This run uses the ASAP7 PDK with modified .lib files. The gates' delay, capacitance and power values were changed, so the results differ from those of the original ASAP7. The other PDK files (.lef, .gds, wire RC) are unchanged.

`src/rtl/intra_pkg.sv`:
```
// Shared definitions for the intra TU scheduler: size codes, beat budgets and FSM states.
package intra_pkg;

    localparam logic [2:0] TU4  = 3'd2;
    localparam logic [2:0] TU8  = 3'd3;
    localparam logic [2:0] TU16 = 3'd4;
    localparam logic [2:0] TU32 = 3'd5;

    localparam logic [6:0] BEATS_4  = 7'd2;
    localparam logic [6:0] BEATS_8  = 7'd4;
    localparam logic [6:0] BEATS_16 = 7'd16;
    localparam logic [6:0] BEATS_32 = 7'd64;
    localparam logic [6:0] PREP_16  = 7'd1;
    localparam logic [6:0] PREP_32  = 7'd4;

    typedef enum logic [2:0] {
        IDLE,
        LOAD,
        RUN,
        DRAIN,
        DONE
    } sched_state_e;

    function automatic logic tu_size_legal(input logic [2:0] sz);
        return (sz >= TU4) && (sz <= TU32);
    endfunction

    // Intra jobs need extra reference-preparation beats on the two large sizes.
    function automatic logic [6:0] beat_budget(input logic [2:0] sz, input logic is_inter);
        logic [6:0] b;
        case (sz)
            TU4:     b = BEATS_4;
            TU8:     b = BEATS_8;
            TU16:    b = BEATS_16 + (is_inter ? 7'd0 : PREP_16);
            TU32:    b = BEATS_32 + (is_inter ? 7'd0 : PREP_32);
            default: b = BEATS_4;
        endcase
        return b;
    endfunction

endpackage

```
`src/rtl/intra_rr_arb2.sv`:
```
// Two-way round-robin arbiter (luma/chroma); the pointer moves past whichever side was granted.
module intra_rr_arb2 (
    input  logic clk,
    input  logic rst,
    input  logic en_i,
    input  logic req_y_i,
    input  logic req_c_i,
    output logic gnt_y_o,
    output logic gnt_c_o
);

    logic ptr_q, ptr_d;

    always_comb begin
        gnt_y_o = en_i && req_y_i && (!req_c_i || !ptr_q);
        gnt_c_o = en_i && req_c_i && (!req_y_i || ptr_q);
        ptr_d   = ptr_q;
        if (gnt_y_o) begin
            ptr_d = 1'b1;
        end else if (gnt_c_o) begin
            ptr_d = 1'b0;
        end
    end

    always_ff @(posedge clk or posedge rst) begin
        if (rst) begin
            ptr_q <= 1'b0;
        end else begin
            ptr_q <= ptr_d;
        end
    end

endmodule

```
`src/rtl/intra_tu_sched.sv`:
```
// Intra TU job scheduler: arbitrates luma/chroma jobs onto the shared prediction engine,
// then sequences engine restart, beat counting, pipeline drain and completion reporting.
module intra_tu_sched
    import intra_pkg::*;
#(
    parameter int unsigned DRAIN_LAT = 3
) (
    input  logic       clk,
    input  logic       arst,
    input  logic       y_valid,
    output logic       y_ready,
    input  logic [2:0] y_tu_size,
    input  logic [5:0] y_mode,
    input  logic       y_is_inter,
    input  logic       c_valid,
    output logic       c_ready,
    input  logic [2:0] c_tu_size,
    input  logic [5:0] c_mode,
    input  logic       c_is_inter,
    input  logic [1:0] c_cidx,
    output logic       eng_rst_n,
    output logic [2:0] eng_tu_size,
    output logic [5:0] eng_mode,
    output logic       eng_is_inter,
    output logic [1:0] eng_cidx,
    output logic       eng_bstop,
    input  logic       ext_stall,
    output logic       busy,
    output logic       tu_done,
    output logic       tu_done_chr,
    output logic       tu_err
);

    localparam logic [3:0] DRAIN_LAST = 4'(DRAIN_LAT - 1);

    sched_state_e state_q, state_d;
    logic [6:0]   beat_q, beat_d;
    logic [3:0]   drain_q, drain_d;
    logic [2:0]   size_q;
    logic [5:0]   mode_q;
    logic         inter_q;
    logic         chr_q;
    logic [1:0]   cidx_q;
    logic         tu_err_q;
    logic         live_q;

    logic         arb_en;
    logic         gnt_y;
    logic         gnt_c;
    logic         grant;
    logic         sel_legal;
    logic [2:0]   sel_size;
    logic [5:0]   sel_mode;
    logic         sel_inter;
    logic [6:0]   beat_last;

    // live_q keeps every output at zero until the first clock after reset release.
    assign arb_en = live_q && (state_q == IDLE);

    intra_rr_arb2 u_arb (
        .clk     (clk),
        .rst     (arst),
        .en_i    (arb_en),
        .req_y_i (y_valid),
        .req_c_i (c_valid),
        .gnt_y_o (gnt_y),
        .gnt_c_o (gnt_c)
    );

    assign grant     = gnt_y || gnt_c;
    assign sel_size  = gnt_c ? c_tu_size  : y_tu_size;
    assign sel_mode  = gnt_c ? c_mode     : y_mode;
    assign sel_inter = gnt_c ? c_is_inter : y_is_inter;
    assign sel_legal = tu_size_legal(sel_size);
    assign beat_last = beat_budget(size_q, inter_q) - 7'd1;

    always_comb begin
        state_d = state_q;
        beat_d  = beat_q;
        drain_d = drain_q;
        case (state_q)
            IDLE: begin
                if (grant && sel_legal) begin
                    state_d = LOAD;
                end
            end
            LOAD: begin
                beat_d  = '0;
                drain_d = '0;
                state_d = RUN;
            end
            RUN: begin
                if (!ext_stall) begin
                    if (beat_q == beat_last) begin
                        state_d = DRAIN;
                    end else begin
                        beat_d = beat_q + 7'd1;
                    end
                end
            end
            DRAIN: begin
                if (!ext_stall) begin
                    if (drain_q == DRAIN_LAST) begin
                        state_d = DONE;
                    end else begin
                        drain_d = drain_q + 4'd1;
                    end
                end
            end
            DONE: begin
                state_d = IDLE;
            end
            default: begin
                state_d = IDLE;
            end
        endcase
    end

    always_ff @(posedge clk or posedge arst) begin
        if (arst) begin
            state_q  <= IDLE;
            beat_q   <= '0;
            drain_q  <= '0;
            tu_err_q <= 1'b0;
            live_q   <= 1'b0;
        end else begin
            state_q  <= state_d;
            beat_q   <= beat_d;
            drain_q  <= drain_d;
            tu_err_q <= grant && !sel_legal;
            live_q   <= 1'b1;
        end
    end

    // Illegal-size jobs are handshaken but never reach the engine configuration.
    always_ff @(posedge clk or posedge arst) begin
        if (arst) begin
            size_q  <= '0;
            mode_q  <= '0;
            inter_q <= 1'b0;
            chr_q   <= 1'b0;
            cidx_q  <= '0;
        end else if (grant && sel_legal) begin
            size_q  <= sel_size;
            mode_q  <= sel_mode;
            inter_q <= sel_inter;
            chr_q   <= gnt_c;
            cidx_q  <= gnt_c ? c_cidx : 2'd0;
        end
    end

    assign y_ready      = gnt_y;
    assign c_ready      = gnt_c;
    assign eng_rst_n    = live_q && (state_q != LOAD);
    assign eng_bstop    = live_q && ((state_q == RUN) ? ext_stall : 1'b1);
    assign eng_tu_size  = size_q;
    assign eng_mode     = mode_q;
    assign eng_is_inter = inter_q;
    assign eng_cidx     = cidx_q;
    assign busy         = (state_q != IDLE);
    assign tu_done      = (state_q == DONE);
    assign tu_done_chr  = (state_q == DONE) && chr_q;
    assign tu_err       = tu_err_q;

endmodule

```
`config.mk`:
```
export PLATFORM = asap7
export DESIGN_NAME = intra_tu_sched
export DESIGN_NICKNAME = d
export VERILOG_FILES = /design/src/rtl/intra_pkg.sv /design/src/rtl/intra_rr_arb2.sv /design/src/rtl/intra_tu_sched.sv
export SDC_FILE = /design/constraint.sdc
export NUM_CORES = 1
export LEC_CHECK = 0
export BUFFER_PORTS_ARGS = -buffer_cell BUFx2_ASAP7_75t_R
export CORE_ASPECT_RATIO = 1.2
export CORE_MARGIN = 1
export CORE_UTILIZATION = 55
export CORNER = WC
export DETAILED_ROUTE_END_ITERATION = 8
export PLACE_DENSITY = 0.81
export SLEW_MARGIN = 20
export SYNTH_ARGS = -nofsm -noshare
export SYNTH_HDL_FRONTEND = slang
export SYNTH_SLANG_ARGS = --single-unit
export WC_NLDM_LIB_FILES = /design/modified/asap7sc7p5t_AO_RVT_SS_nldm_211120.lib /design/modified/asap7sc7p5t_INVBUF_RVT_SS_nldm_220122.lib /design/modified/asap7sc7p5t_OA_RVT_SS_nldm_211120.lib /design/modified/asap7sc7p5t_SIMPLE_RVT_SS_nldm_211120.lib /design/modified/asap7sc7p5t_SEQ_RVT_SS_nldm_220123.lib
```
`constraint.sdc`:
```
# times in ps, capacitances in fF
create_clock -name clk -period 400 [get_ports clk]
set_input_delay 0 -clock clk [delete_from_list [all_inputs] [get_ports clk]]
set_output_delay 0 -clock clk [all_outputs]
set_load 0.5 [all_outputs]
```
`asap7_excerpts/config.mk`:
```
# Some lines of asap7/config.mk
# The design's config.mk overrides what is set with ?=.
export DONT_USE_CELLS          = *x1p*_ASAP7* *xp*_ASAP7*
export DONT_USE_CELLS          += SDF* ICG*
export MIN_ROUTING_LAYER       ?= M2
export MIN_CLK_ROUTING_LAYER   ?= M4
export MAX_ROUTING_LAYER       ?= M7
```
`asap7_excerpts/tech.lef`:
```
# Some lines of asap7/lef/asap7_tech_1x_201209.lef
LAYER M2
  TYPE ROUTING ;
  DIRECTION HORIZONTAL ;
  WIDTH 0.018 ;
  PITCH 0.045 0.036 ;
END M2
LAYER M3
  TYPE ROUTING ;
  DIRECTION VERTICAL ;
  PITCH 0.036 ;
  WIDTH 0.018 ;
END M3
LAYER M4
  TYPE ROUTING ;
  DIRECTION HORIZONTAL ;
  PITCH 0.048 ;
  WIDTH 0.024 ;
END M4
LAYER M5
  TYPE ROUTING ;
  DIRECTION VERTICAL ;
  PITCH 0.048 ;
  WIDTH 0.024 ;
END M5
LAYER M6
  TYPE ROUTING ;
  DIRECTION HORIZONTAL ;
  PITCH 0.064 ;
  WIDTH 0.032 ;
END M6
LAYER M7
  TYPE ROUTING ;
  DIRECTION VERTICAL ;
  PITCH 0.064 ;
  WIDTH 0.032 ;
  TYPE ROUTING ;
  DIRECTION VERTICAL ;
END M7
# Some lines of asap7/lef/asap7sc7p5t_28_R_1x_220121a.lef
SITE asap7sc7p5t
  CLASS CORE ;
  SIZE 0.054 BY 0.270 ;
END asap7sc7p5t
```
`asap7_excerpts/setRC.tcl`:
```
# Some lines of asap7/setRC.tcl
# kohm/um and fF/um, for estimates until the routed wires are extracted.
set_layer_rc -layer M2 -resistance 4.62311E-02 -capacitance 1.84542E-01
set_layer_rc -layer M3 -resistance 3.63251E-02 -capacitance 1.53955E-01
set_layer_rc -layer M4 -resistance 2.03083E-02 -capacitance 1.89434E-01
set_layer_rc -layer M5 -resistance 1.93005E-02 -capacitance 1.71593E-01
set_layer_rc -layer M6 -resistance 1.18619E-02 -capacitance 1.76146E-01
set_layer_rc -layer M7 -resistance 1.25311E-02 -capacitance 1.47030E-01
set_wire_rc -signal -resistance 3.23151E-02 -capacitance 1.73323E-01
set_wire_rc -clock -resistance 5.13971E-02 -capacitance 1.44549E-01
```
`asap7_excerpts/modified/cells.lib`:
```
/* modified .lib: these are not the original PDK's values */
/* An excerpt, not the whole library; the values are the modified ones that the flow read. Cells:
   for some kinds of gate, the type with the most total area after synthesis (run 1). Some cells of
   the worst setup path after synthesis (run 1) are included. Delay tables are given for some arcs
   of that path, cut to the rows and columns near its slews and loads. Of an arc's conditions, only
   those that set its delay on the path are kept. The other tables are samples, cut to their first
   index points. Units and nominal conditions, the same in each file, are given once. Everything
   else is left out. */
/* /design/modified/asap7sc7p5t_AO_RVT_SS_nldm_211120.lib (modified) */
library (asap7sc7p5t_AO_RVT_SS_nldm_211120) {
  delay_model : table_lookup;
  capacitive_load_unit (1,ff);
  leakage_power_unit : "1pW";
  time_unit : "1ps";
  voltage_unit : "1V";
  nom_voltage : 0.63;
  lu_table_template (delay_template_7x7_x1) {
    variable_1 : input_net_transition;
    variable_2 : total_output_net_capacitance;
  }
  power_lut_template (power_template_7x7_x1) {
    variable_1 : input_transition_time;
    variable_2 : total_output_net_capacitance;
  }
  cell (AO21x1_ASAP7_75t_R) {
    area : 0.08748;
    leakage_power () {
      value : 2297.62;
    }
    pin (Y) {
      direction : output;
      function : "(A1 * A2) + (B)";
      internal_power () {
        related_pin : "B";
        when : "(!A1 * !A2)";
        rise_power (power_template_7x7_x1) {
          index_1 ("5, 10, 20");
          index_2 ("0.72, 1.44, 2.88");
          values ( \
            "0.0800904, 0.0827177, 0.0847256", \
            "0.0777704, 0.0804994, 0.0826971", \
            "0.073505, 0.0759196, 0.0786537" \
          );
        }
      }
    }
    pin (A1) {
      direction : input;
      capacitance : 0.689438;
    }
    pin (A2) {
      direction : input;
      capacitance : 0.707858;
    }
    pin (B) {
      direction : input;
      capacitance : 0.709049;
    }
  }
  cell (AO221x1_ASAP7_75t_R) {
    area : 0.1458;
    pin (Y) {
      direction : output;
      function : "(A1 * A2) + (B1 * B2) + (C)";
      timing () {
        related_pin : "B1";
        timing_sense : positive_unate;
        timing_type : combinational;
        when : "(A1 * !A2 * B2 * !C)";
        cell_fall (delay_template_7x7_x1) {
          index_1 ("5, 10, 20, 40");
          index_2 ("0.72, 1.44");
          values ( \
            "24.8456, 28.1439", \
            "25.4936, 28.7884", \
            "26.8469, 30.1485", \
            "30.0884, 33.3885" \
          );
        }
      }
    }
    pin (A1) {
      direction : input;
      capacitance : 0.585788;
    }
    pin (A2) {
      direction : input;
      capacitance : 0.542255;
    }
    pin (B1) {
      direction : input;
      capacitance : 0.648099;
    }
    pin (B2) {
      direction : input;
      capacitance : 0.604422;
    }
    pin (C) {
      direction : input;
      capacitance : 0.600179;
    }
  }
}
/* /design/modified/asap7sc7p5t_INVBUF_RVT_SS_nldm_220122.lib (modified) */
library (asap7sc7p5t_INVBUF_RVT_SS_nldm_211120) {
  lu_table_template (delay_template_7x7_x1) {
    variable_1 : input_net_transition;
    variable_2 : total_output_net_capacitance;
  }
  power_lut_template (power_template_7x7_x1) {
    variable_1 : input_transition_time;
    variable_2 : total_output_net_capacitance;
  }
  cell (BUFx2_ASAP7_75t_R) {
    area : 0.0729;
    leakage_power () {
      value : 4167.84;
    }
    pin (Y) {
      direction : output;
      function : "A";
    }
    pin (A) {
      direction : input;
      capacitance : 0.633125;
    }
  }
  cell (BUFx6f_ASAP7_75t_R) {
    area : 0.1458;
    pin (Y) {
      direction : output;
      function : "A";
      timing () {
        related_pin : "A";
        timing_sense : positive_unate;
        timing_type : combinational;
        cell_fall (delay_template_7x7_x1) {
          index_1 ("5, 10");
          index_2 ("2.88, 5.76, 11.52, 23.04");
          values ( \
            "13.1234, 15.0173, 18.1717, 23.7716", \
            "14.1821, 16.0401, 19.167, 24.7697" \
          );
        }
      }
    }
    pin (A) {
      direction : input;
      capacitance : 1.39905;
    }
  }
  cell (INVx1_ASAP7_75t_R) {
    area : 0.04374;
    leakage_power () {
      value : 982.95;
    }
    pin (Y) {
      direction : output;
      function : "!A";
      internal_power () {
        related_pin : "A";
        rise_power (power_template_7x7_x1) {
          index_1 ("5, 10, 20");
          index_2 ("0.72, 1.44");
          values ( \
            "0.14957, 0.151879", \
            "0.145295, 0.148586", \
            "0.140395, 0.142671" \
          );
        }
      }
    }
    pin (A) {
      direction : input;
      capacitance : 0.532465;
    }
  }
  cell (INVx4_ASAP7_75t_R) {
    area : 0.08748;
    pin (Y) {
      direction : output;
      function : "!A";
      timing () {
        related_pin : "A";
        timing_sense : negative_unate;
        timing_type : combinational;
        cell_fall (delay_template_7x7_x1) {
          index_1 ("80, 160");
          index_2 ("2.88, 5.76");
          values ( \
            "12.0479, 16.2509", \
            "16.203, 22.042" \
          );
        }
      }
    }
    pin (A) {
      direction : input;
      capacitance : 1.99726;
    }
  }
}
/* /design/modified/asap7sc7p5t_OA_RVT_SS_nldm_211120.lib (modified) */
library (asap7sc7p5t_OA_RVT_SS_nldm_211120) {
  lu_table_template (delay_template_7x7_x1) {
    variable_1 : input_net_transition;
    variable_2 : total_output_net_capacitance;
  }
  cell (OA21x2_ASAP7_75t_R) {
    area : 0.10206;
    leakage_power () {
      value : 3943.17;
    }
    pin (Y) {
      direction : output;
      function : "(A1 * B) + (A2 * B)";
      timing () {
        related_pin : "A2";
        timing_sense : positive_unate;
        timing_type : combinational;
        cell_fall (delay_template_7x7_x1) {
          index_1 ("5, 10, 20");
          index_2 ("1.44, 2.88, 5.76");
          values ( \
            "18.5406, 21.2377, 25.6585", \
            "19.1309, 21.8309, 26.2623", \
            "20.5261, 23.2287, 27.6569" \
          );
        }
      }
    }
    pin (A1) {
      direction : input;
      capacitance : 0.518135;
    }
    pin (A2) {
      direction : input;
      capacitance : 0.548353;
    }
    pin (B) {
      direction : input;
      capacitance : 0.536924;
    }
  }
}
/* /design/modified/asap7sc7p5t_SIMPLE_RVT_SS_nldm_211120.lib (modified) */
library (asap7sc7p5t_SIMPLE_RVT_SS_nldm_211120) {
  lu_table_template (delay_template_7x7_x1) {
    variable_1 : input_net_transition;
    variable_2 : total_output_net_capacitance;
  }
  cell (AND2x2_ASAP7_75t_R) {
    area : 0.08748;
    leakage_power () {
      value : 3161.84;
    }
    pin (Y) {
      direction : output;
      function : "(A * B)";
      timing () {
        related_pin : "A";
        timing_sense : positive_unate;
        timing_type : combinational;
        cell_rise (delay_template_7x7_x1) {
          index_1 ("5, 10, 20");
          index_2 ("1.44, 2.88");
          values ( \
            "16.999, 20.4074", \
            "17.8556, 21.2624", \
            "19.4293, 22.8254" \
          );
        }
      }
    }
    pin (A) {
      direction : input;
      capacitance : 0.528045;
    }
    pin (B) {
      direction : input;
      capacitance : 0.578658;
    }
  }
  cell (MAJx2_ASAP7_75t_R) {
    area : 0.13122;
    leakage_power () {
      value : 5219.86;
    }
    pin (Y) {
      direction : output;
      function : "(A * B) + (A * C) + (B * C)";
      timing () {
        related_pin : "A";
        timing_sense : positive_unate;
        timing_type : combinational;
        cell_rise (delay_template_7x7_x1) {
          index_1 ("5, 10");
          index_2 ("1.44, 2.88, 5.76");
          values ( \
            "27.2706, 32.3356, 41.1066", \
            "28.5824, 33.6333, 42.415" \
          );
        }
      }
    }
    pin (A) {
      direction : input;
      capacitance : 0.55588;
    }
    pin (B) {
      direction : input;
      capacitance : 1.04623;
    }
    pin (C) {
      direction : input;
      capacitance : 0.882621;
    }
  }
  cell (NAND2x1_ASAP7_75t_R) {
    area : 0.08748;
    leakage_power () {
      value : 2192.78;
    }
    pin (Y) {
      direction : output;
      function : "(!A) + (!B)";
      timing () {
        related_pin : "A";
        timing_sense : negative_unate;
        timing_type : combinational;
        cell_rise (delay_template_7x7_x1) {
          index_1 ("5, 10, 20");
          index_2 ("0.72, 1.44");
          values ( \
            "7.5481, 9.9415", \
            "8.3772, 10.7912", \
            "10.1611, 12.5604" \
          );
        }
      }
    }
    pin (A) {
      direction : input;
      capacitance : 1.23012;
    }
    pin (B) {
      direction : input;
      capacitance : 1.22951;
    }
  }
  cell (NOR2x1_ASAP7_75t_R) {
    area : 0.08748;
    leakage_power () {
      value : 2123.47;
    }
    pin (Y) {
      direction : output;
      function : "(!A * !B)";
      timing () {
        related_pin : "A";
        timing_sense : negative_unate;
        timing_type : combinational;
        cell_rise (delay_template_7x7_x1) {
          index_1 ("5, 10, 20");
          index_2 ("0.72, 1.44, 2.88");
          values ( \
            "9.34295, 12.4585, 18.6216", \
            "10.4365, 13.5751, 19.7636", \
            "12.3295, 15.4916, 21.7177" \
          );
        }
      }
    }
    pin (A) {
      direction : input;
      capacitance : 0.855587;
    }
    pin (B) {
      direction : input;
      capacitance : 0.869645;
    }
  }
  cell (OR3x1_ASAP7_75t_R) {
    area : 0.08748;
    leakage_power () {
      value : 2788.04;
    }
    pin (Y) {
      direction : output;
      function : "(A) + (B) + (C)";
      timing () {
        related_pin : "C";
        timing_sense : positive_unate;
        timing_type : combinational;
        cell_fall (delay_template_7x7_x1) {
          index_1 ("5, 10, 20, 40");
          index_2 ("1.44, 2.88");
          values ( \
            "35.5202, 42.1135", \
            "36.3633, 42.9687", \
            "37.8219, 44.4126", \
            "40.4974, 47.0657" \
          );
        }
      }
    }
    pin (A) {
      direction : input;
      capacitance : 0.52172;
    }
    pin (B) {
      direction : input;
      capacitance : 0.485358;
    }
    pin (C) {
      direction : input;
      capacitance : 0.485853;
    }
  }
  cell (TIEHIx1_ASAP7_75t_R) {
    area : 0.04374;
    leakage_power () {
      value : 1.95234;
    }
    pin (H) {
      direction : output;
      function : "1";
    }
  }
  cell (XNOR2x2_ASAP7_75t_R) {
    area : 0.16038;
    leakage_power () {
      value : 7248.71;
    }
    pin (Y) {
      direction : output;
      function : "(A * B) + (!A * !B)";
      timing () {
        related_pin : "A";
        timing_sense : positive_unate;
        timing_type : combinational;
        when : "B";
        cell_rise (delay_template_7x7_x1) {
          index_1 ("5, 10");
          index_2 ("1.44, 2.88");
          values ( \
            "29.0033, 34.3559", \
            "30.207, 35.5614" \
          );
        }
      }
    }
    pin (A) {
      direction : input;
      capacitance : 1.09165;
    }
    pin (B) {
      direction : input;
      capacitance : 1.03914;
    }
  }
}
/* /design/modified/asap7sc7p5t_SEQ_RVT_SS_nldm_220123.lib (modified) */
library (asap7sc7p5t_SEQ_RVT_SS_nldm_220123) {
  lu_table_template (delay_template_7x7) {
    variable_1 : input_net_transition;
    variable_2 : total_output_net_capacitance;
  }
  power_lut_template (passive_power_template_7x1) {
    variable_1 : input_transition_time;
  }
  cell (DFFASRHQNx1_ASAP7_75t_R) {
    area : 0.37908;
    leakage_power () {
      value : 4925.4;
    }
    pin (QN) {
      direction : output;
      function : "IQN";
      timing () {
        related_pin : "CLK";
        timing_sense : non_unate;
        timing_type : rising_edge;
        cell_rise (delay_template_7x7) {
          index_1 ("5, 10");
          index_2 ("1.44, 2.88, 5.76");
          values ( \
            "79.3648, 92.1732, 113.372", \
            "81.1287, 93.9333, 115.131" \
          );
        }
      }
    }
    pin (CLK) {
      direction : input;
      capacitance : 0.507759;
      internal_power () {
        when : "(!D * !RESETN * !SETN * !QN)";
        rise_power (passive_power_template_7x1) {
          index_1 ("5, 10");
          values ( \
            "0.256844, 0.254942" \
          );
        }
      }
    }
    pin (D) {
      direction : input;
      capacitance : 0.617539;
    }
    pin (RESETN) {
      direction : input;
      capacitance : 0.823709;
    }
    pin (SETN) {
      direction : input;
      capacitance : 1.2009;
    }
    ff (IQN,IQNN) {
      clear : "!SETN";
      clocked_on : "CLK";
      next_state : "!D";
      preset : "!RESETN";
    }
  }
}
```
Results with the modified .lib:
Cells and area after synthesis (run 1), for the excerpt's cell types
{ "synth_cells_by_type": {"columns": ["cell_type", "count", "area_um2"], "rows": [
  ["DFFASRHQNx1", 30, 11.372],
  ["AO21x1", 26, 2.274],
  ["INVx1", 38, 1.662],
  ["NOR2x1", 19, 1.662],
  ["AND2x2", 15, 1.312],
  ["OA21x2", 11, 1.123],
  ["NAND2x1", 10, 0.875],
  ["OR3x1", 10, 0.875],
  ["BUFx2", 4, 0.292],
  ["MAJx2", 2, 0.262],
  ["XNOR2x2", 1, 0.160],
  ["AO221x1", 1, 0.146],
  ["BUFx6f", 1, 0.146],
  ["INVx4", 1, 0.087],
  ["TIEHIx1", 1, 0.044],
  ["types not in the excerpt (17)", 53, 5.978],
  ["all cells", 223, 28.271]
]} }

Slew, load and delay along the worst setup path after synthesis (run 1)
OpenSTA, ideal clock, no wires.
{ "synth_path_start": {"path_kind": "flip-flop to flip-flop", "launch_clock_arrival_ps": 0.0} }
{ "synth_arcs": {"columns": ["cell_type", "arc", "edges", "in_slew_ps", "output_load_fF", "cell_delay_ps", "t_out_ps"], "rows": [
  ["DFFASRHQNx1", "CLK->QN", "rise->rise", 0.0, 4.78, 104.4, 104.4],
  ["INVx4", "A->Y", "rise->fall", 83.3, 2.28, 11.3, 115.8],
  ["OR3x1", "C->Y", "fall->fall", 12.3, 2.09, 39.7, 155.4],
  ["OR4x1", "D->Y", "fall->fall", 24.2, 0.65, 43.6, 199.0],
  ["AO221x1", "B1->Y", "fall->fall", 16.5, 1.10, 28.1, 227.1],
  ["OA21x2", "A2->Y", "fall->fall", 13.8, 1.40, 19.6, 246.7],
  ["BUFx6f", "A->Y", "fall->fall", 9.0, 8.47, 17.3, 264.0],
  ["OR3x1", "B->Y", "fall->fall", 12.0, 1.19, 34.7, 298.7],
  ["NAND2x1", "A->Y", "fall->rise", 18.1, 0.62, 9.5, 308.2]
]} }
{ "synth_path_end": {"arrival_time_ps": 308.2, "t_required_ps": 368.5, "setup_slack_ps": 60.3} }

Results with the modified .lib:
==> results.py, run 1 <==
metrics = {
    "global_route": {
        "m2_usage": 0.1787,
        "grt_pass1_vias": 2280,
        "grt_max_degree": 31,
        "grt_pass1_wl_um": 1006,
        "grt_busiest_layer": "M3",
        "overflow": 0,
        "m4_usage": 0.04372,
        "grtUsageTotal": 0.09431,
        "grt_use_m3": 0.2019,
    },
    "place": {
        "hpwl_um": 416.3,
        "portBuffers": 46,
        "placed_area_um2": 34.35,
        "place.gp.congestion": 0.5273,
    },
    "die": {
        "io_pins": 47,
        "die_x_um": 8.544,
        "initial_utilization": 0.5771,
        "core_um2": 48.99,
        "die_area_um2": 84.18,
        "die_y_um": 9.853,
        "row_count": 28,
    },
    "drt": {
        "drtPass1Iterations": 2,
        "wl_per_cell_um": 1.475,
        "drc": 0,
        "via_per_inst": 6.086,
        "antenna_left": 0,
        "vias": 2471,
        "drt_iter0_markers": 31,
        "wl_um": 599,
    },
    "timing": {
        "timing.setup.tns_ps": 0,
        "slew_headroom": 0.2567,
        "final-hold-violation-count": 0,
        "worst_pin_slew_ps": 237.9,
        "fmax_mhz": 2759,
        "setup_viol": 0,
        "final.setup_skew_ps": 4.227,
        "rsz0062_at_grt": "false",
        "period_minus_slack_ps": 362.4,
        "slew_violations": 0,
        "period_share": 0.9060,
    },
    "logic_synthesis": {
        "synth_warnings": 1,
        "synth-main-ff-cell": "DFFASRHQNx1",
        "yosysSeqAreaShare": 0.4023,
        "avgSynthCellArea_um2": 0.1268,
        "synth.distinct_cells": 32,
        "synth_cells": 223,
        "synth_fa_ha_area_frac": 0.009283,
        "synthXorXnorAreaFrac": 0.01135,
        "ys_async_sr_fraction": 1.000,
        "synth_comb_area_leader": "simple AND/OR/NAND/NOR gates",
        "synth-seq-cells": 30,
        "synth_area_um2": 28.27,
        "synthSimpleGateAreaFrac": 0.2728,
        "synth_compound_area_frac": 0.2228,
    },
    "clock_network": {
        "cts.sinks": 30,
        "cts_max_level": 2,
        "cts_resized": 0,
        "worstSkewPairLatency_ps": 43,
        "cts_tree": "done",
        "cts_buffers": 5,
        "cts_buffer_depth": 2,
        "root_buffer": "BUFx2",
        "clk_pin_slew_worst_paths_ps": 28,
    },
    "finish": {
        "fin_nets": 376,
        "utilization": 0.7792,
        "drive_above_1_share": 0.4171,
        "diodes": 0,
        "area_growth_pct": 35.02,
        "design_area_um2": 38.17,
        "fillers": 221,
    },
    "power_and_ir_drop": {
        "power_mw": 0.4141,
        "total_leakage_power_nw": 672.7,
        "ir_drop_mv": 2.690,
        "cellPowerDensity_mw_per_mm2": 10850,
    },
    "setup_path": {
        "cp.arrival_ps": 378,
        "worstSetupEndpointType": "flop",
        "critPathMaxFanout": 6,
        "cp.required_ps": 416,
        "crit_type": "flop to flop",
        "cp-start-kind": "flop",
    },
    "outcome": {
        "status": "completed",
    },
    "hold_path": {
        "hold_class": "input pin to async pin",
    },
    "run": {
        "cap_violations": 0,
    },
}
## cell type report
class                   instances  area [um^2]  share of cell area
well taps                      56        1.633             0.04278
flip-flops and latches         30        11.37              0.2979
clock buffers                   5       0.3645            0.009549
tie cells                      31        1.356             0.03552
inverters                      40        1.823             0.04775
clock inverters                 3       0.1750            0.004584
multi-input cells             147        14.59              0.3824
repair buffers                 94        6.853              0.1795
## final timing paths
path	from	end	slack [ps]	cells past startpoint
max	state_q[0]	eng_tu_size[1]	38	11
min	arst	eng_cidx[1]	0.9	2
max reg2reg	state_q[0]	eng_tu_size[1]	38	11
min reg2reg	chr_q	chr_q	73	1
max in group asynchronous	arst	beat_q[0]	349	2
min in group clk	y_tu_size[1]	eng_tu_size[2]	6	4
## state kept, by name, summed over array words and instances (netlist names)
name,flops
eng_mode,6
chr_q,1
drain_q,4
tu_err,1
eng_tu_size,3
eng_cidx,2
state_q,3
u_arb.ptr_q,1
live_q,1
eng_is_inter,1
beat_q,7
## stage by stage
stage | cells | hold WS [ps] | setup WS (ps)
floorplan | 253 | -7.541 | 60.31
global placement | 353 | 7.162 | 58.73
detailed placement | 353 | 6.751 | 54.62
CTS | 406 | 3.758 | 40.80
global route | 406 | 4.322 | 26.75
finish | 406 | 0.9207 | 37.60
## logic make-up (layout without fill, tap and decap cells)
logic type,count (synthesis),count (layout)
flip-flops,30,30
AND/OR/NAND/NOR,84,84
buffers and inverters,45,142
other,1,31
XOR/XNOR,2,2
AO/OA/AOI/OAI,59,59
adder cells (fa/ha/maj),2,2
## per-layer routing
layer  vias to the layer above  part of all wire  routed length (um)
M1                         965                 -                   -
M2                        1304              0.30                 182
M3                         163              0.54                 325
M4                          39              0.10                  62
M5                           0             0.047                  28
M6                           0                 0                   0
M7                           -                 0                   0
## cell usage after synthesis (3+ instances only)
cell type | number | share of area
NOR2x1 | 19 | 0.059
OA211x2 | 3 | 0.012
OA21x2 | 11 | 0.040
AND3x1 | 13 | 0.040
OR4x1 | 3 | 0.011
OR5x1 | 3 | 0.012
AO21x1 | 26 | 0.080
OR3x1 | 10 | 0.031
OAI21x1 | 8 | 0.033
DFFASRHQNx1 | 30 | 0.40
OR2x2 | 6 | 0.019
AND2x2 | 15 | 0.046
NAND2x1 | 10 | 0.031
BUFx2 | 4 | 0.010
INVx1 | 38 | 0.059
## critical path, cell delays in order (launching register included)
cell,delay [ps]
DFFASRHQNx1,111
AND3x1,32
AND2x2,26
NAND3x1,10
BUFx2,15
INVx1,20
AND2x2,24
AOI21x1,12
OR3x1,38
AO21x1,21
NAND2x1,9
BUFx2,13
## timing repair
item / CTS / global route
hold buffers: 45 / 0
hold endpoints to repair: 22 / 0
setup buffers: 0 / 0
## layout by cell type, fill, tap and decap left out
cell | Yosys | layout
NAND3x1 | 2 | 2
INVx2 | 0 | 1
AO32x1 | 2 | 2
NAND2x1 | 10 | 10
DFFASRHQNx1 | 30 | 30
NOR2x1 | 19 | 19
OR3x1 | 10 | 10
INVx4 | 1 | 1
TIEHIx1 | 1 | 31
MAJx2 | 2 | 2
AO221x2 | 2 | 2
AND4x1 | 2 | 2
AOI211x1 | 1 | 1
AND3x1 | 13 | 13
AOI21x1 | 2 | 2
AO221x1 | 1 | 1
INVx3 | 1 | 2
OR5x1 | 3 | 3
NOR2x2 | 1 | 1
XNOR2x2 | 1 | 1
AND2x2 | 15 | 15
OR2x2 | 6 | 6
OAI21x1 | 8 | 8
BUFx2 | 4 | 99
XOR2x2 | 1 | 1
AO21x1 | 26 | 26
OR4x1 | 3 | 3
OA21x2 | 11 | 11
OAI22x1 | 2 | 2
OA211x2 | 3 | 3
OA31x2 | 1 | 1
INVx1 | 38 | 39
## power breakdown
part / total (mW) / internal, mW / switching, mW
registers: 0.156 / 0.122 / 0.0340
logic: 0.212 / 0.119 / 0.0928
clock network: 0.0458 / 0.0190 / 0.0268
total: 0.414 / 0.260 / 0.154
Power figures use the tool's default switching activity.
==> inputs of run 2 (changes only) <==
--- a/config.mk
+++ b/config.mk
@@ -5,13 +5,15 @@
 export SDC_FILE = /design/constraint.sdc
 export NUM_CORES = 1
 export LEC_CHECK = 0
+export ABC_AREA = 1
 export BUFFER_PORTS_ARGS = -buffer_cell BUFx2_ASAP7_75t_R
 export CORE_ASPECT_RATIO = 1.2
-export CORE_MARGIN = 1
-export CORE_UTILIZATION = 55
+export CORE_MARGIN = 2
+export CORE_UTILIZATION = 58
 export CORNER = WC
+export CTS_BUF_LIST = BUFx4_ASAP7_75t_R BUFx8_ASAP7_75t_R
 export DETAILED_ROUTE_END_ITERATION = 8
-export PLACE_DENSITY = 0.81
+export PLACE_DENSITY = 0.84
 export SLEW_MARGIN = 20
 export SYNTH_ARGS = -nofsm -noshare
 export SYNTH_HDL_FRONTEND = slang
Results with the modified .lib:
==> results.py, run 2 <==
metrics = {
    "logic_synthesis": {
        "yosysSeqAreaShare": 0.3681,
        "synth-main-ff-cell": "DFFASRHQNx1",
        "synth.distinct_cells": 29,
        "synth-seq-cells": 30,
        "avgSynthCellArea_um2": 0.1251,
        "ys_async_sr_fraction": 1.000,
        "synth.largest_area_cell": "DFFASRHQNx1",
        "yosysTopAreaCellShare": 0.3681,
        "yosysMostFrequentCell": "INVx1",
        "synth_common_cells": "53 x INVx1, 32 x NAND2x1, 32 x OAI21x1, 30 x DFFASRHQNx1, 18 x AO21x1",
        "synthTopCellsByArea": "DFFASRHQNx1 37%, OAI21x1 12%, NAND2x1 9.1%, INVx1 7.5%, AO21x1 5.1%",
        "synth_cells": 247,
        "synth_area_um2": 30.90,
        "synth_warnings": 1,
    },
    "finish": {
        "largest_reg_flops": 7,
        "fin_nets": 403,
        "register_area_um2": 11.37,
        "area_growth_pct": 32.75,
        "multi_input_area_um2": 15.97,
        "drive_above_1_share": 0.3899,
        "layout_commonest_cell": "BUFx2",
        "diodes": 0,
        "regMostFlops": "beat_q",
        "fillers": 246,
        "mostFrequentLayoutCells": "96 x BUFx2, 53 x INVx1, 32 x OAI21x1, 32 x NAND2x1, 31 x TIEHIx1",
    },
    "clock_network": {
        "cts_buffers": 5,
        "postCtsSetupRepairBufs": 0,
        "clk_pin_slew_worst_paths_ps": 18,
        "cts_resized": 0,
        "cts_buffer_depth": 2,
        "cts_max_level": 2,
        "cts.sinks": 30,
        "worstSkewPairLatency_ps": 44,
        "root_buffer": "BUFx4",
        "cts_tree": "done",
    },
    "timing": {
        "worst_pin_slew_ps": 240.8,
        "slew_violations": 0,
        "final-hold-violation-count": 0,
        "period_minus_slack_ps": 380.2,
        "period_share": 0.9506,
        "timing.setup.tns_ps": 0,
        "slew_headroom": 0.2476,
        "fmax_mhz": 2630,
        "final.setup_skew_ps": 2.744,
        "rsz0062_at_grt": "false",
        "setup_viol": 0,
    },
    "setup_path": {
        "cp-start-kind": "flop",
        "r2r_slack_ps": 20,
        "ff2ff_path_depth": 15,
        "rr_endpoint": "eng_cidx[0]",
        "cp.required_ps": 416,
        "critPathMaxFanout": 17,
        "crit_type": "flop to flop",
        "cp.arrival_ps": 396,
        "r2r-start": "state_q[0]",
        "worstSetupEndpointType": "flop",
    },
    "die": {
        "row_count": 29,
        "die_y_um": 11.99,
        "core_um2": 51.58,
        "die_area_um2": 127.9,
        "die_x_um": 10.66,
        "initial_utilization": 0.5989,
        "io_pins": 47,
    },
    "place": {
        "place.gp.congestion": 0.5407,
        "hpwl_um": 469.6,
        "portBuffers": 46,
    },
    "drt": {
        "drtPass1Iterations": 4,
        "drt_iter0_markers": 21,
        "via_per_inst": 5.779,
        "wl_um": 687,
        "antenna_left": 0,
        "wl_per_cell_um": 1.579,
        "vias": 2514,
        "drc": 0,
    },
    "outcome": {
        "status": "completed",
    },
    "power_and_ir_drop": {
        "cellPowerDensity_mw_per_mm2": 12550,
        "ir_drop_mv": 2.994,
        "total_leakage_power_nw": 673.1,
        "power_mw": 0.5147,
    },
    "global_route": {
        "overflow": 0,
        "grt_pass1_vias": 2513,
        "grtUsageTotal": 0.06901,
        "grt_pass1_wl_um": 1155,
        "grt_max_degree": 31,
    },
    "run": {
        "cap_violations": 0,
    },
    "hold_path": {
        "hold_class": "input pin to async pin",
    },
}
-- run 2: cell types whose count changed in the layout (fill, tap and decap cells not counted), moves of 10 or more --
cell,previous run,this run
NOR2x1,19,8
OAI21x1,8,32
INVx2,1,11
NAND2x1,10,32
INVx1,39,53
-- run 2: critical path, cell delays in order (launching register included) --
cell and delay [ps]:
DFFASRHQNx1 112, NAND2x2 26, INVx1 11, NAND3x1 26
OAI21x1 13, OAI21x1 6, BUFx2 16, NAND2x1 7
BUFx2 18, NAND2x2 8, BUFx2 19, INVx4 7
NAND2x2 30, INVx1 22, OAI22x1 12, BUFx2 15
-- run 2: logic make-up after synthesis --
kind of cell | count (synthesis) | synth area share
buf+inv | 67 | 0.1137
other cells | 1 | 0.001416
simple gates | 75 | 0.2473
xor+xnor | 4 | 0.02076
flops | 30 | 0.3681
compound gates | 70 | 0.2487
-- run 2: layer usage --
layer / vias to the layer above / global-route usage / routed length [um]
M1: 994 / - / -
M2: 1308 / 0.1217 / 200
M3: 170 / 0.1527 / 363
M4: 42 / 0.03275 / 84
M5: 0 / 0.02665 / 38
M6: 0 / 0 / 0
M7: - / 0 / 0
-- run 2: cell type report --
type                    instances  share of cell area
multi-input cells             149              0.3893
flip-flops and latches         30              0.2773
repair buffers                 96              0.1706
inverters                      63             0.07181
well taps                      58             0.04124
tie cells                      31             0.03306
clock buffers                   5             0.01244
clock inverters                 3            0.004266
-- run 2: worst max-delay path by stage --
stage                     cells past startpoint  slack [ps]           end      startpoint
after floorplan                              12          91  eng_is_inter      state_q[1]
after global placement                       10          78   eng_cidx[1]      state_q[1]
after detailed placement                     10          74     beat_q[0]  eng_tu_size[0]
after CTS                                    15          29   eng_cidx[0]      state_q[0]
after global routing                         15          12   eng_cidx[0]      state_q[0]
final                                        15          20   eng_cidx[0]      state_q[0]
-- run 2: metrics by stage --
step                      cells  worst slack, ps    util  instance area, um^2  hold slack [ps]
after detailed placement    378            74.02  0.7125                36.76            7.091
after CTS                   435            28.91  0.7951                41.01            8.760
after global placement      378            78.24  0.7125                36.76            6.728
after floorplan             277            90.95       -                32.21           -7.541
after global routing        435            11.77  0.7951                41.01            9.055
final                       435            19.76  0.7951                41.01            6.350
-- run 2: repair_timing --
item	CTS	global route
endpoints found under the hold margin	24	0
endpoints found under the setup margin	0	0
hold buffers	49	0
-- run 2: power by group --
part | internal, mW | leakage (nW) | switching [mW]
logic | 0.139 | 564 | 0.147
clock network | 0.0312 | 21.2 | 0.0269
registers | 0.131 | 87.8 | 0.0391
==> inputs of run 3 (changes only) <==
--- a/config.mk
+++ b/config.mk
@@ -7,7 +7,6 @@
 export LEC_CHECK = 0
 export ABC_AREA = 1
 export BUFFER_PORTS_ARGS = -buffer_cell BUFx2_ASAP7_75t_R
-export CORE_ASPECT_RATIO = 1.2
 export CORE_MARGIN = 2
 export CORE_UTILIZATION = 58
 export CORNER = WC
Results with the modified .lib:
==> results.py, run 3 (synthesized netlist as in run 2, its figures left out) <==
metrics = {
    "drt": {
        "drtPass1Iterations": 3,
        "wl_um": 722,
        "drt_iter0_markers": 64,
        "wl_m4_um": 76,
        "wl_per_cell_um": 1.660,
        "via_per_inst": 5.956,
        "antenna_left": 0,
        "drc": 0,
        "vias": 2591,
        "drt-m2-wl_um": 222,
        "wl_m3_um": 367,
    },
    "finish": {
        "fillers": 229,
        "utilization": 0.8154,
        "fin_nets": 409,
        "design_area_um2": 41.42,
        "mostFrequentLayoutCells": "100 x BUFx2, 54 x INVx1, 32 x OAI21x1, 32 x NAND2x1, 31 x TIEHIx1",
        "area_growth_pct": 34.07,
        "drive_above_1_share": 0.3969,
        "regMostFlops": "beat_q",
        "layout_commonest_cell": "BUFx2",
        "diodes": 0,
        "largest_reg_flops": 7,
    },
    "place": {
        "dp_slack_ps": 75.92,
        "portBuffers": 46,
        "hpwl_um": 475.9,
        "placed_area_um2": 36.65,
        "place.gp.congestion": 0.5564,
    },
    "hold_path": {
        "hold_class": "input pin to flop",
    },
    "clock_network": {
        "cts_tree": "done",
        "worstSkewPairLatency_ps": 44,
        "root_buffer": "BUFx4",
        "cts_max_level": 2,
        "cts_buffers": 5,
        "cts.sinks": 30,
        "cts_buffer_depth": 2,
        "clk_pin_slew_worst_paths_ps": 18,
    },
    "die": {
        "core_um2": 50.80,
        "die_x_um": 11.30,
        "die_y_um": 11.30,
        "row_count": 26,
        "die_area_um2": 127.6,
        "initial_utilization": 0.6082,
        "io_pins": 47,
    },
    "power_and_ir_drop": {
        "p_switching_mw": 0.2147,
        "cellPowerDensity_mw_per_mm2": 12530,
        "seq_power_share": 0.324,
        "pwr-share-comb": 0.561,
        "switching_share": 0.4137,
        "clkPwrFrac": 0.115,
        "ir_drop_mv": 3.145,
        "total_leakage_power_nw": 695.9,
        "p_int_mw": 0.3036,
    },
    "setup_path": {
        "cp.arrival_ps": 392,
        "cp.required_ps": 416,
        "crit_type": "flop to flop",
        "cp-start-kind": "flop",
        "critPathMaxFanout": 17,
        "worstSetupEndpointType": "flop",
    },
    "timing": {
        "setup_ws_ps": 23.58,
        "timing.setup.tns_ps": 0,
        "period_share": 0.9410,
        "slew_violations": 0,
        "period_minus_slack_ps": 376.4,
        "setup_viol": 0,
        "slew_headroom": 0.6374,
        "fmax_mhz": 2657,
        "final-hold-violation-count": 0,
        "worst_pin_slew_ps": 116.0,
        "final.setup_skew_ps": 3.351,
        "rsz0062_at_grt": "false",
    },
    "global_route": {
        "grt_pass1_vias": 2418,
        "grt_max_degree": 31,
        "grt_pass1_wl_um": 1104,
        "grtUsageTotal": 0.06790,
        "overflow": 0,
    },
    "run": {
        "cap_violations": 0,
    },
    "outcome": {
        "status": "completed",
    },
}
## run 3: power by group through the flow
stage	combinational (mW)	sequential, mW	clock, mW
after floorplan	0.225	0.166	0
after CTS	0.288	0.168	0.0585
after detailed placement	0.271	0.169	0
after global placement	0.268	0.169	0
after global routing	0.305	0.171	0.0617
final	0.291	0.168	0.0597
## run 3: layer usage
layer,track usage,part of all wire
M7,0,0
M6,0,0
M5,0.02803,0.076
M4,0.02085,0.11
M3,0.1463,0.51
M2,0.1339,0.31
## run 3: worst paths after layout
| path | startpoint | end | slack, ps | cells after the start |
|---|---|---|---|---|
| max reg2reg | state_q[0] | eng_cidx[1] | 24 | 15 |
| min in group asynchronous | arst | eng_mode[1] | 13 | 6 |
| max | state_q[0] | eng_cidx[1] | 24 | 15 |
| min | ext_stall | drain_q[3] | 0.4 | 6 |
| min reg2reg | chr_q | chr_q | 70 | 1 |
| max in group asynchronous | arst | eng_tu_size[2] | 362 | 6 |
## run 3: area by class of cell
class / count / area (um^2) / area share
Tie cell: 31 / 1.356 / 0.03273
Clock inverter: 3 / 0.1750 / 0.004224
Tap cell: 52 / 1.516 / 0.03661
Clock buffer: 5 / 0.5103 / 0.01232
Inverter: 63 / 2.945 / 0.07110
Timing Repair Buffer: 102 / 7.582 / 0.1830
Multi-Input combinational cell: 149 / 15.97 / 0.3854
Sequential cell: 30 / 11.37 / 0.2746
## run 3: repair_timing
| action | in CTS | in global routing |
|---|---|---|
| setup buffers | 0 | 0 |
| hold buffers | 48 | 4 |
| endpoints found under the hold margin | 24 | 30 |
| resized for setup | 0 | 0 |
| setup endpoints to repair | 0 | 0 |
## run 3: critical path, stage by stage, from the launching register on
cell         delay [ps]
DFFASRHQNx1         112
NAND2x2              25
INVx1                11
NAND3x1              24
OAI21x1              12
OAI21x1               5
BUFx2                15
NAND2x1               6
BUFx2                19
NAND2x2               8
BUFx2                19
INVx4                 7
NAND2x2              30
INVx1                22
OAI22x1              11
BUFx2                16
## run 3: through the flow
stage | std cells | total power, mW | hold WS, ps
2_1_floorplan | 277 | 0.3907 | -7.541
3_3_place_gp | 373 | 0.4364 | 6.711
3_5_place_dp | 373 | 0.4399 | 7.301
4_1_cts | 429 | 0.5143 | 0.0007078
5_1_grt | 435 | 0.5377 | 1.159
6_report | 435 | 0.5189 | 0.4316
